--- src/rtl/bt_debounce_dev.sv ---
// Memory-mapped push-button peripheral: two-flop synchroniser, counter-based
// debouncer, sticky press/release flags and a saturating press counter.
// Status is read as one 32-bit word. Writing 1 to d[1], d[2] or d[3] clears
// the press flag, the release flag or the press counter.
module bt_debounce_dev #(
    parameter int DEBOUNCE_CYCLES = 50000,
    parameter int CNT_W           = $clog2(DEBOUNCE_CYCLES + 1)
) (
    input  logic        clk,
    input  logic        reset,
    input  logic        bt_in,
    input  logic        we,
    input  logic [31:0] d,
    output logic [31:0] q,
    output logic        irq
);

    localparam logic [CNT_W-1:0] CNT_LAST = CNT_W'(DEBOUNCE_CYCLES - 1);

    logic             bt_s1;
    logic             bt_s2;
    logic             db;
    logic [CNT_W-1:0] cnt;
    logic             press_flag;
    logic             release_flag;
    logic [7:0]       press_cnt;

    logic             flip;
    logic             rise;
    logic             fall;
    logic             clr_press;
    logic             clr_release;
    logic             clr_cnt;
    logic [7:0]       cnt_base;
    logic [7:0]       press_cnt_next;
    logic             unused_d;

    // Bring the asynchronous button level into the clock domain
    always_ff @(posedge clk) begin
        if (reset) begin
            bt_s1 <= 1'b0;
            bt_s2 <= 1'b0;
        end else begin
            bt_s1 <= bt_in;
            bt_s2 <= bt_s1;
        end
    end

    // Flip events are decoded from the next-state condition so that the
    // flags and the counter update on the same edge as db
    always_comb begin
        flip        = (bt_s2 != db) && (cnt == CNT_LAST);
        rise        = flip && !db;
        fall        = flip && db;
        clr_press   = we && d[1];
        clr_release = we && d[2];
        clr_cnt     = we && d[3];
        // Clear first, then count a coincident press, so no press is lost
        cnt_base       = clr_cnt ? '0 : press_cnt;
        press_cnt_next = cnt_base;
        if (rise && (cnt_base != 8'hFF)) begin
            press_cnt_next = cnt_base + 8'd1;
        end
    end

    // Accept a new level only after it persists for DEBOUNCE_CYCLES cycles
    always_ff @(posedge clk) begin
        if (reset) begin
            db  <= 1'b0;
            cnt <= '0;
        end else if (bt_s2 == db) begin
            cnt <= '0;
        end else if (cnt == CNT_LAST) begin
            db  <= bt_s2;
            cnt <= '0;
        end else begin
            cnt <= cnt + 1'b1;
        end
    end

    // Sticky flags and saturating press counter; a coincident event beats a clear
    always_ff @(posedge clk) begin
        if (reset) begin
            press_flag   <= 1'b0;
            release_flag <= 1'b0;
            press_cnt    <= '0;
        end else begin
            press_flag   <= rise | (press_flag & ~clr_press);
            release_flag <= fall | (release_flag & ~clr_release);
            press_cnt    <= press_cnt_next;
        end
    end

    assign unused_d = ^{d[31:4], d[0]};

    assign q   = {16'h0000, press_cnt, 5'b00000, release_flag, press_flag, db};
    assign irq = press_flag;

endmodule

--- config.mk ---
export PLATFORM = ihp-sg13g2
export DESIGN_NAME = bt_debounce_dev
export DESIGN_NICKNAME = d
export VERILOG_FILES = /design/src/rtl/bt_debounce_dev.sv
export SDC_FILE = /design/constraint.sdc
export NUM_CORES = 1
export LEC_CHECK = 0
export ABC_AREA = 0
export BUFFER_PORTS_ARGS = -buffer_cell sg13g2_buf_2
export CORE_MARGIN = 20
export CORE_UTILIZATION = 50
export DETAILED_ROUTE_END_ITERATION = 8
export PLACE_DENSITY = 0.83
export SYNTH_ARGS = -nofsm -noshare
export SYNTH_HDL_FRONTEND = slang
export SYNTH_SLANG_ARGS = --single-unit
--- constraint.sdc ---
create_clock -name clk -period 1.3 [get_ports clk]
set_input_delay 0.13 -clock clk [delete_from_list [all_inputs] [get_ports clk]]
set_output_delay 0.13 -clock clk [all_outputs]
set_load 0.01 [all_outputs]
-- After elaboration in Yosys (flattened, before gate mapping)
Index checks and enable logic that the tools add are counted.
- register bits: 29
- reduce and logical (&&, ||, !) cells: 10
- mux-type cells: 2
- add/sub/neg operators: 2
- equality and inequality tests: 4
- bitwise logic cells: 7
- operators by type and width (operator ; count):
    16-bit by 1-bit adder with 16-bit output, second input constant ; 1
    16-bit equality test, second input constant ; 1
    8-bit two-way mux ; 2
    8-bit by 1-bit adder with 8-bit output, second input constant ; 1
    8-bit inequality test, second input constant ; 1
    1-bit logical AND ; 7
    1-bit NOT ; 3
    3-bit OR reduction ; 1
    1-bit bitwise AND ; 2
    1-bit OR ; 2
    2-bit AND reduction ; 1
    1-bit equality test ; 1
    1-bit zero test ; 1
    1-bit inequality test ; 1

-- Depth between registers and ports, before layout
Gate-level depths: netlist (run 1).
- depth after elaboration: 5
- mapped depth: 7
- depth with buffers taken out: 5

-- Worst setup path before layout (run 1)
Ideal clock, no wire load.
- path kind: reg-to-reg
- start: reg cnt[2]
- end: reg press_cnt[1]
- path slack: 0.128 ns
- library setup time: 0.122 ns
- cell stages (with the launch flop): 6
- path buffers: 0
- arrival: 1.050 ns
- period minus slack after synthesis: 1.172 ns
- cells stage by stage: dfrbpq_1 -> nand4_1 -> or2_1 -> nor4_2 -> a21o_1 -> a21oi_1
- longest elaborated chain between the ends: 5
- RTL lines (element ; line ; source):
    start: declaration ; 23 ; logic [CNT_W-1:0] cnt;
    start signal: assignment ; 77 ; cnt <= cnt + 1'b1;
    16-bit equality test ; 52 ; flip = (bt_s2 != db) && (cnt == CNT_LAST);
    1-bit logical AND ; 52 ;
    1-bit logical AND ; 53 ; rise = flip && !db;
    1-bit logical AND ; 61 ; if (rise && (cnt_base != 8'hFF)) begin
    8-bit two-way mux ; 61 ;
    end signal: assignment ; 90 ; press_cnt <= press_cnt_next;
    end: declaration ; 26 ; logic [7:0] press_cnt;
No other way between the ends.
A chain may end at the register's enable or synchronous reset.

-- Final worst setup path (run 1)
- start: reg cnt[2]
- end: reg press_cnt[5]
Same word-level chain as after synthesis.

==> reports/results.txt, run 1 <==
dpl cell area: 0.00325 mm^2
Syn-to-layout area delta: 18.9%
clock tree buffer depth: 2
CP Launch Type: flip-flop
Num CTS Buffers: 9
CP endpoint kind: flip-flop
Worst path slowest cell: dfrbpq_1
clock sinks: 29
Fmax: 850 MHz
peak supply drop: 5160 uV
status: finished, final reports clean
num rows: 19
number of global-route vias before repair: 1182
Hold Crit Class: input port to flip-flop
largest net degree at the start of global routing: 9
WP data arrival: 1.27 ns
Initial Utilization: 53.3%
final wirelength: 4620 um
post-route ant nets: 0
chip height: 116 um
synthesized area per cell: 15.6 um^2
pins over their slew limit: 0
share of layout cells above drive strength 1: 13.0%
RSZ-0062 raised after global routing: no
Root Buffer: buf_4
Tcrit/Tclk final: 90.5%
max cap viols: 0
Yosys warning total: 1
Metal4 WL: 150 um
Seq/Total Area, Yosys: 49.2%
initial DRC count: 44
worst path buffer plus inverter count: 1
Pleak: 0.135 uW
#FFs+latches synth: 29
clock slew at reported path FFs: 0.04 ns
Top FF cell, synth: dfrbpq_1
Synth Cell Area: 0.00289 mm^2
Max transition margin: 91.6%
Syn Inst Count: 185
H-tree depth: 3
fin area: 0.00343 mm^2
Finished Core Util: 63.4%
Synth cell types: 26
Final Hold Fails: 0
critical path class: flip-flop to flip-flop
DR pass1 iterations: 7
commonest cells after routing, fill and taps aside: 29 x dfrbpq_1, 29 x tiehi, 25 x nor2_1
DR DRC count: 0
first-pass GRT wire length: 7240 um
flop2flop setup slack: 0.12 ns
grt total ovfl: 0
clock latency on the worst-skew pair: 0.21 ns
routability cong.: 0.512
full die area: 0.0135 mm^2
worst path cell trace: nand4_1 > or2_1 > nor4_2 > buf_1 > a21o_1 > a21oi_1
Total Routing Usage GR: 4.98%
critical-path maximum fanout: 4
crit-path leading delay family: simple AND/OR/NAND/NOR gates
PwrDens: 504 mW/mm^2
vias per std cell: 4.91
initial antenna violation count: 0
Worst path max stage delay: 0.22 ns
# IOs: 69
nets@finish: 282
routed wl Metal3: 1980 um
hold bufs inserted after CTS: 0
antenna cells: 0
worst endpoint required time: 1.40 ns
Fin Clk Skew: 0.00240 ns
Tmin final: 1.18 ns
chip width: 116 um
dpl hpwl: 3610 um
Port Buffer Count: 18
via count: 1212
max-fanout violation count: 0
Metal2 WL: 2480 um
tap cells: 0
DR WL/cell: 18.7 um
setup tns final: 0 ns
CTS tree: built
CORE AREA: 0.00541 mm^2
Final setup viols: 0
Worst Max-Slew Pin Slew: 0.211 ns
-- synth_stat cells (4+ instances only) --
cell type  number  share of area (%)
buf_1          25                6.3
nand2b_1        4                1.3
nand2_1        14                3.5
nand3_1        10                3.1
nor2_1         25                6.3
xnor2_1         4                2.0
nor2b_1         9                2.8
and2_1          7                2.2
inv_1           5               0.94
nand4_1        10                3.8
dfrbpq_1       29                 49
xor2_1         12                6.0
a21o_1          5                2.2
a21oi_1         8                2.5
-- cells by family after synthesis --
kind of cell,share of synthesized area [%]
simple gates,27.8
buf+inv,8.05
flops,49.2
xor+xnor,8.05
compound gates,5.09
mux,1.26
other cells,0.503
-- layout make-up --
| cell class | count | area [um^2] |
|---|---|---|
| fill | 288 | 1980 |
| sequential | 29 | 1420 |
| multi-input combinational | 122 | 1230 |
| tie | 50 | 363 |
| timing repair buffer | 29 | 247 |
| clock buffer | 9 | 131 |
| inverter | 5 | 27.2 |
| clock inverter | 3 | 16.3 |
-- power breakdown --
group	switching (uW)	internal, uW
logic	37.7	10.5
registers	1.53	1210
clock network	210	259
total	250	1480
-- state kept, by name, indices dropped and copies added (netlist names) --
name / count
irq: 1
cnt: 16
db: 1
bt_s2: 1
press_cnt: 8
release_flag: 1
bt_s1: 1
-- repair_timing --
item / CTS / global route
setup endpoints to repair: 0 / 13
setup buffers: 0 / 3
resized for setup: 0 / 2
-- metal layers --
layer / track usage, % / share of wire [%] / vias to the layer above
Metal2: 13.5 / 54 / 495
Metal5: 0 / 0.087 / -
Metal3: 7.27 / 43 / 29
Metal1: - / - / 686
Metal4: 0 / 3.3 / 2
-- worst reg2reg max path, stage delays in order, from the launching register on --
cell	delay, ns
dfrbpq_1	0.22
nand4_1	0.15
or2_1	0.18
nor4_2	0.22
buf_1	0.13
a21o_1	0.10
a21oi_1	0.05
-- worst paths after layout --
| path | start | to | depth (start not counted) |
|---|---|---|---|
| worst max register to register | cnt[2] | press_cnt[5] | 6 |
| worst min register to register | bt_s1 | bt_s2 | 1 |
| worst min-delay path | reset | bt_s2 | 2 |
| worst max-delay path | cnt[2] | press_cnt[5] | 6 |
-- per-stage QoR --
| step | setup slack (ns) | instances | total power, uW | hold WS (ns) |
|---|---|---|---|---|
| 6_report | 0.123 | 247 | 1730 | 0.0484 |
| 5_1_grt | 0.0121 | 247 | 1790 | 0.0335 |
| 4_1_cts | 0.0213 | 244 | 1740 | 0.0440 |
| 3_5_place_dp | 0.0467 | 232 | 1270 | 0.255 |
| 3_3_place_gp | 0.0672 | 232 | 1270 | 0.249 |
| 2_1_floorplan | 0.128 | 233 | 1270 | 0.220 |
No activity file was read; power rests on OpenSTA's default activity.
==> run 2: changes to the inputs <==
ABC_AREA = 1   (was 0)
CORE_UTILIZATION = 49   (was 50)
TNS_END_PERCENT = 1   (was not set)
==> reports/results.txt, run 2 <==
vias per std cell: 4.56
RSZ-0062 raised after global routing: yes
Total Routing Usage GR: 5.12%
initial DRC count: 47
Yosys warning total: 1
PwrDens: 483 mW/mm^2
DR pass1 iterations: 4
post-route ant nets: 0
Tcrit/Tclk final: 101%
Finished Layout Cells: 287
top cell type's share of synthesized area: 51.0%
Final Hold Fails: 0
synthesized area per cell: 14.1 um^2
chip width: 115 um
Synth Cell Area: 0.00279 mm^2
Hold Crit Class: input port to flip-flop
commonest cells after routing, fill and taps aside: 35 x buf_1, 30 x inv_1, 29 x tiehi
dpl cell area: 0.00337 mm^2
dpl hpwl: 3760 um
H-tree depth: 3
Metal4 Use GR: 0%
DR WL/cell: 15.8 um
area leader, netlist: dfrbpq_1
Worst Max-Slew Pin Slew: 0.170 ns
first-pass GRT wire length: 7680 um
hold bufs inserted after CTS: 0
tap cells: 0
CP endpoint kind: flip-flop
full die area: 0.0133 mm^2
critical path class: flip-flop to flip-flop
max cap viols: 0
filler cell count: 281
#FFs+latches synth: 29
routability cong.: 0.523
post-route setup slack: -0.00745 ns
Multi-input gate area: 0.00105 mm^2
Tmin final: 1.31 ns
grt total ovfl: 0
clock tree buffer depth: 2
critical-path maximum fanout: 4
Seq/Total Area, Yosys: 51.0%
fin area: 0.00357 mm^2
Pleak: 0.125 uW
chip height: 115 um
register area: 0.00142 mm^2
Largest register FFs: 16
Top Registers: cnt: 16 flops, press_cnt: 8 flops
Max transition margin: 93.2%
final wirelength: 4540 um
pins over their slew limit: 0
nets@finish: 322
clock sinks: 29
violations in the final reports: setup timing
most frequent cells after synthesis: 29 x dfrbpq_1, 29 x nor2_1, 27 x inv_1, 26 x buf_1, 20 x nor3_1
Final setup viols: 1
Top FF cell, synth: dfrbpq_1
Biggest register: cnt
initial antenna violation count: 0
max-fanout violation count: 0
Port Buffer Count: 18
ranking of synthesized cells by area: dfrbpq_1 51%, nor2_1 7.6%, buf_1 6.8%
largest net degree at the start of global routing: 9
share of layout cells above drive strength 1: 16.4%
Most Used Layer, Global Route: Metal2
clock latency on the worst-skew pair: 0.21 ns
Finished Core Util: 66.4%
CTS tree: built
DR DRC count: 0
Fmax: 765 MHz
commonest non-fill, non-tap cell in the layout: buf_1
Syn Inst Count: 198
antenna cells: 0
Synth cell types: 22
clock slew at reported path FFs: 0.04 ns
Syn-to-layout area delta: 28.2%
Root Buffer: buf_4
CP Launch Type: flip-flop
Fin Clk Skew: 0.00464 ns
via count: 1310
worst endpoint required time: 1.39 ns
number of global-route vias before repair: 1329
GR Util Metal3: 7.82%
Initial Utilization: 51.8%
Placed Instances: 274
peak supply drop: 8970 uV
num rows: 19
WP data arrival: 1.40 ns
status: finished, violations left
CORE AREA: 0.00538 mm^2
Metal2 Use GR: 13.4%
Num CTS Buffers: 9
# IOs: 69
==> run 2: cell count changes after synthesis, moves of 5 or more <==
| cell | change |
|---|---|
| a21o_1 | -5 |
| nor3_1 | +18 |
| nand4_1 | -6 |
| nand3_1 | -5 |
| xor2_1 | -12 |
| inv_1 | +22 |
| and2_1 | -5 |
==> run 2: what timing repair did <==
| item | in CTS | in global routing |
|---|---|---|
| pin swaps | 3 | 4 |
| endpoints found under the hold margin | 0 | 0 |
| gates resized for setup | 5 | 6 |
| gates cloned | 0 | 0 |
| setup endpoints to repair | 4 | 15 |
| setup buffers | 1 | 0 |
==> run 2: kinds of logic after synthesis <==
logic type | count (synthesis) | synth area share [%]
simple gates | 102 | 32.5
buf+inv | 53 | 12.1
flops | 29 | 51.0
compound gates | 12 | 3.91
other cells | 2 | 0.521
==> run 2: final timing paths <==
check | startpoint | cells after the start | end | slack (ns)
worst max-delay path | cnt[2] | 10 | cnt[15] | -0.007
worst max register to register | cnt[2] | 10 | cnt[15] | -0.007
worst min-delay path | bt_in | 2 | bt_s1 | 0.07
worst min register to register | bt_s1 | 1 | bt_s2 | 0.26
==> run 2: metrics by stage <==
step / TNS [ns] / worst slack (ns) / total power, uW / hold slack, ns
after CTS: -0.0376 / -0.0217 / 1740 / 0.0616
final: -0.00745 / -0.00745 / 1730 / 0.0686
after floorplan: 0 / 0.0243 / 1270 / 0.220
after global placement: 0 / 0.000564 / 1270 / 0.249
after global routing: -1.23 / -0.148 / 1790 / 0.0471
after detailed placement: -0.0446 / -0.0245 / 1270 / 0.248
==> run 2: final cells by class <==
| class | count | area share (%) |
|---|---|---|
| sequential | 29 | 39.9 |
| multi-input combinational | 114 | 29.5 |
| timing repair buffer | 55 | 12.2 |
| tie | 50 | 10.2 |
| inverter | 27 | 4.12 |
| clock buffer | 9 | 3.66 |
| clock inverter | 3 | 0.457 |
==> run 2: report_power, final <==
part	total [uW]	internal, uW	switching (uW)
logic	48.6	9.80	38.7
registers	1210	1210	0.614
clock network	467	259	208
total	1730	1480	247
==> run 2: metal layers <==
layer | vias up | routed length (um)
Metal5 | - | 0
Metal4 | 0 | 96
Metal3 | 23 | 1940
Metal2 | 532 | 2500
Metal1 | 755 | -
==> run 2: critical path: stages (launching register included) <==
cell and delay, ns:
dfrbpq_1 0.18, inv_1 0.05, buf_1 0.08, nor3_2 0.11, nand4_1 0.16, nor3_2 0.11
nand3_1 0.13, nor3_2 0.16, nand2_2 0.08, nand2b_2 0.03, nor2b_2 0.08
==> run 3: changes to the inputs <==
ABC_AREA = not set   (was 1)
CORE_UTILIZATION = 50   (was 49)
==> reports/results.txt, run 3 (synthesis results as in run 1) <==
status: finished, final reports clean
CTS tree: built
Multi-input gate area: 0.00122 mm^2
Tmin final: 1.20 ns
Net Sw Power: 250 uW
clock tree buffer depth: 2
Comb pwr share: 2.8%
CORE AREA: 0.00541 mm^2
initial antenna violation count: 0
commonest cells after routing, fill and taps aside: 29 x dfrbpq_1, 29 x tiehi, 25 x nor2_1
filler cell count: 291
Tcrit/Tclk final: 92.1%
clock slew at reported path FFs: 0.04 ns
register area: 0.00142 mm^2
RSZ-0062 raised after global routing: yes
peak supply drop: 5160 uV
routability cong.: 0.512
register share of total power: 70.0%
Fmax: 835 MHz
max cap viols: 0
Finished Core Util: 63.1%
nets@finish: 281
Final Hold Fails: 0
WP data arrival: 1.30 ns
# IOs: 69
clock sinks: 29
sw frac: 14.5%
largest net degree at the start of global routing: 9
worst endpoint required time: 1.40 ns
H-tree depth: 3
Max transition margin: 90.5%
Total Routing Usage GR: 4.98%
CP endpoint kind: flip-flop
Fin Clk Skew: 0.00342 ns
vias per std cell: 4.87
Largest register FFs: 16
max-fanout violation count: 0
final wirelength: 4560 um
CP Launch Type: flip-flop
PwrDens: 506 mW/mm^2
share of layout cells above drive strength 1: 12.6%
DR pass1 iterations: 5
crit-path leading delay family: simple AND/OR/NAND/NOR gates
critical-path maximum fanout: 5
Hold Crit Class: input port to flip-flop
number of global-route vias before repair: 1182
post-route ant nets: 0
Root Buffer: buf_4
Worst path max stage delay: 0.25 ns
final hold slack: 0.0488 ns
Num CTS Buffers: 9
DR WL/cell: 18.6 um
Cell Int Power: 1480 uW
critical path class: flip-flop to flip-flop
num rows: 19
antenna cells: 0
clock latency on the worst-skew pair: 0.21 ns
dpl hpwl: 3610 um
worst path buffer plus inverter count: 0
Worst Max-Slew Pin Slew: 0.239 ns
tap cells: 0
Biggest register: cnt
Worst path slowest cell: nor4_2
chip height: 116 um
full die area: 0.0135 mm^2
chip width: 116 um
pins over their slew limit: 0
Port Buffer Count: 18
Pleak: 0.135 uW
via count: 1197
Syn-to-layout area delta: 18.4%
grt total ovfl: 0
initial DRC count: 41
Top Registers: cnt: 16 flops, press_cnt: 8 flops
DR DRC count: 0
worst path cell trace: nand4_1 > or2_1 > nor4_2 > nand3_1 > mux2_1
first-pass GRT wire length: 7240 um
clock network power share: 27.2%
Initial Utilization: 53.3%
Final setup viols: 0
hold bufs inserted after CTS: 0
run 3: changes by cell type in the layout (fill, tap and decap cells not counted), moves of 6 or more:
cell / previous run / this run
buf_1: 35 / 8
inv_1: 30 / 8
nor3_1: 19 / 2
xor2_1: 0 / 12
nand4_1: 4 / 10
run 3: repair_timing:
action                     in CTS  in global routing
setup buffers                   0                  2
setup endpoints to repair       0                 13
resized for setup               0                  1
run 3: cell type report:
| cell class | instances | area share (%) |
|---|---|---|
| clock inverters | 3 | 0.478 |
| repair buffers | 28 | 7.01 |
| flip-flops and latches | 29 | 41.6 |
| inverters | 5 | 0.797 |
| multi-input cells | 122 | 35.7 |
| clock buffers | 9 | 3.82 |
| tie cells | 50 | 10.6 |
run 3: path summary, 6_finish.rpt:
| check | start | end | slack (ns) | cells past startpoint |
|---|---|---|---|---|
| max | cnt[2] | press_cnt[6] | 0.10 | 5 |
| min | reset | bt_s2 | 0.05 | 2 |
| max reg2reg | cnt[2] | press_cnt[6] | 0.10 | 5 |
| min reg2reg | bt_s1 | bt_s2 | 0.26 | 1 |
run 3: power groups by stage:
stage | logic [uW] | clock network (uW) | registers [uW]
finish | 48.3 | 470 | 1210
global placement | 42.9 | 0 | 1220
detailed placement | 43.6 | 0 | 1220
global route | 55.5 | 526 | 1210
floorplan | 44.7 | 0 | 1220
CTS | 43.7 | 488 | 1210
run 3: stage by stage:
step                      TNS, ns  total power, uW  setup WS [ns]  cell area (um^2)  std cells
final                           0             1730          0.102              3420        246
after global placement          0             1270         0.0672              3250        232
after CTS                       0             1740         0.0213              3400        244
after global routing      -0.0688             1790        -0.0191              3420        246
after floorplan                 0             1270          0.128              3240        233
after detailed placement        0             1270         0.0467              3250        232
run 3: routing by layer:
| metal | part of all wire, % | global-route usage, % | routed length [um] |
|---|---|---|---|
| Metal3 | 43 | 7.27 | 1970 |
| Metal2 | 55 | 13.5 | 2500 |
| Metal4 | 1.9 | 0 | 87 |
| Metal5 | 0 | 0 | 0 |
run 3: worst reg2reg max path: stages, from the launching register on:
cell      delay, ns
dfrbpq_1       0.22
nand4_1        0.15
or2_1          0.18
nor4_2         0.25
nand3_1        0.14
mux2_1         0.15
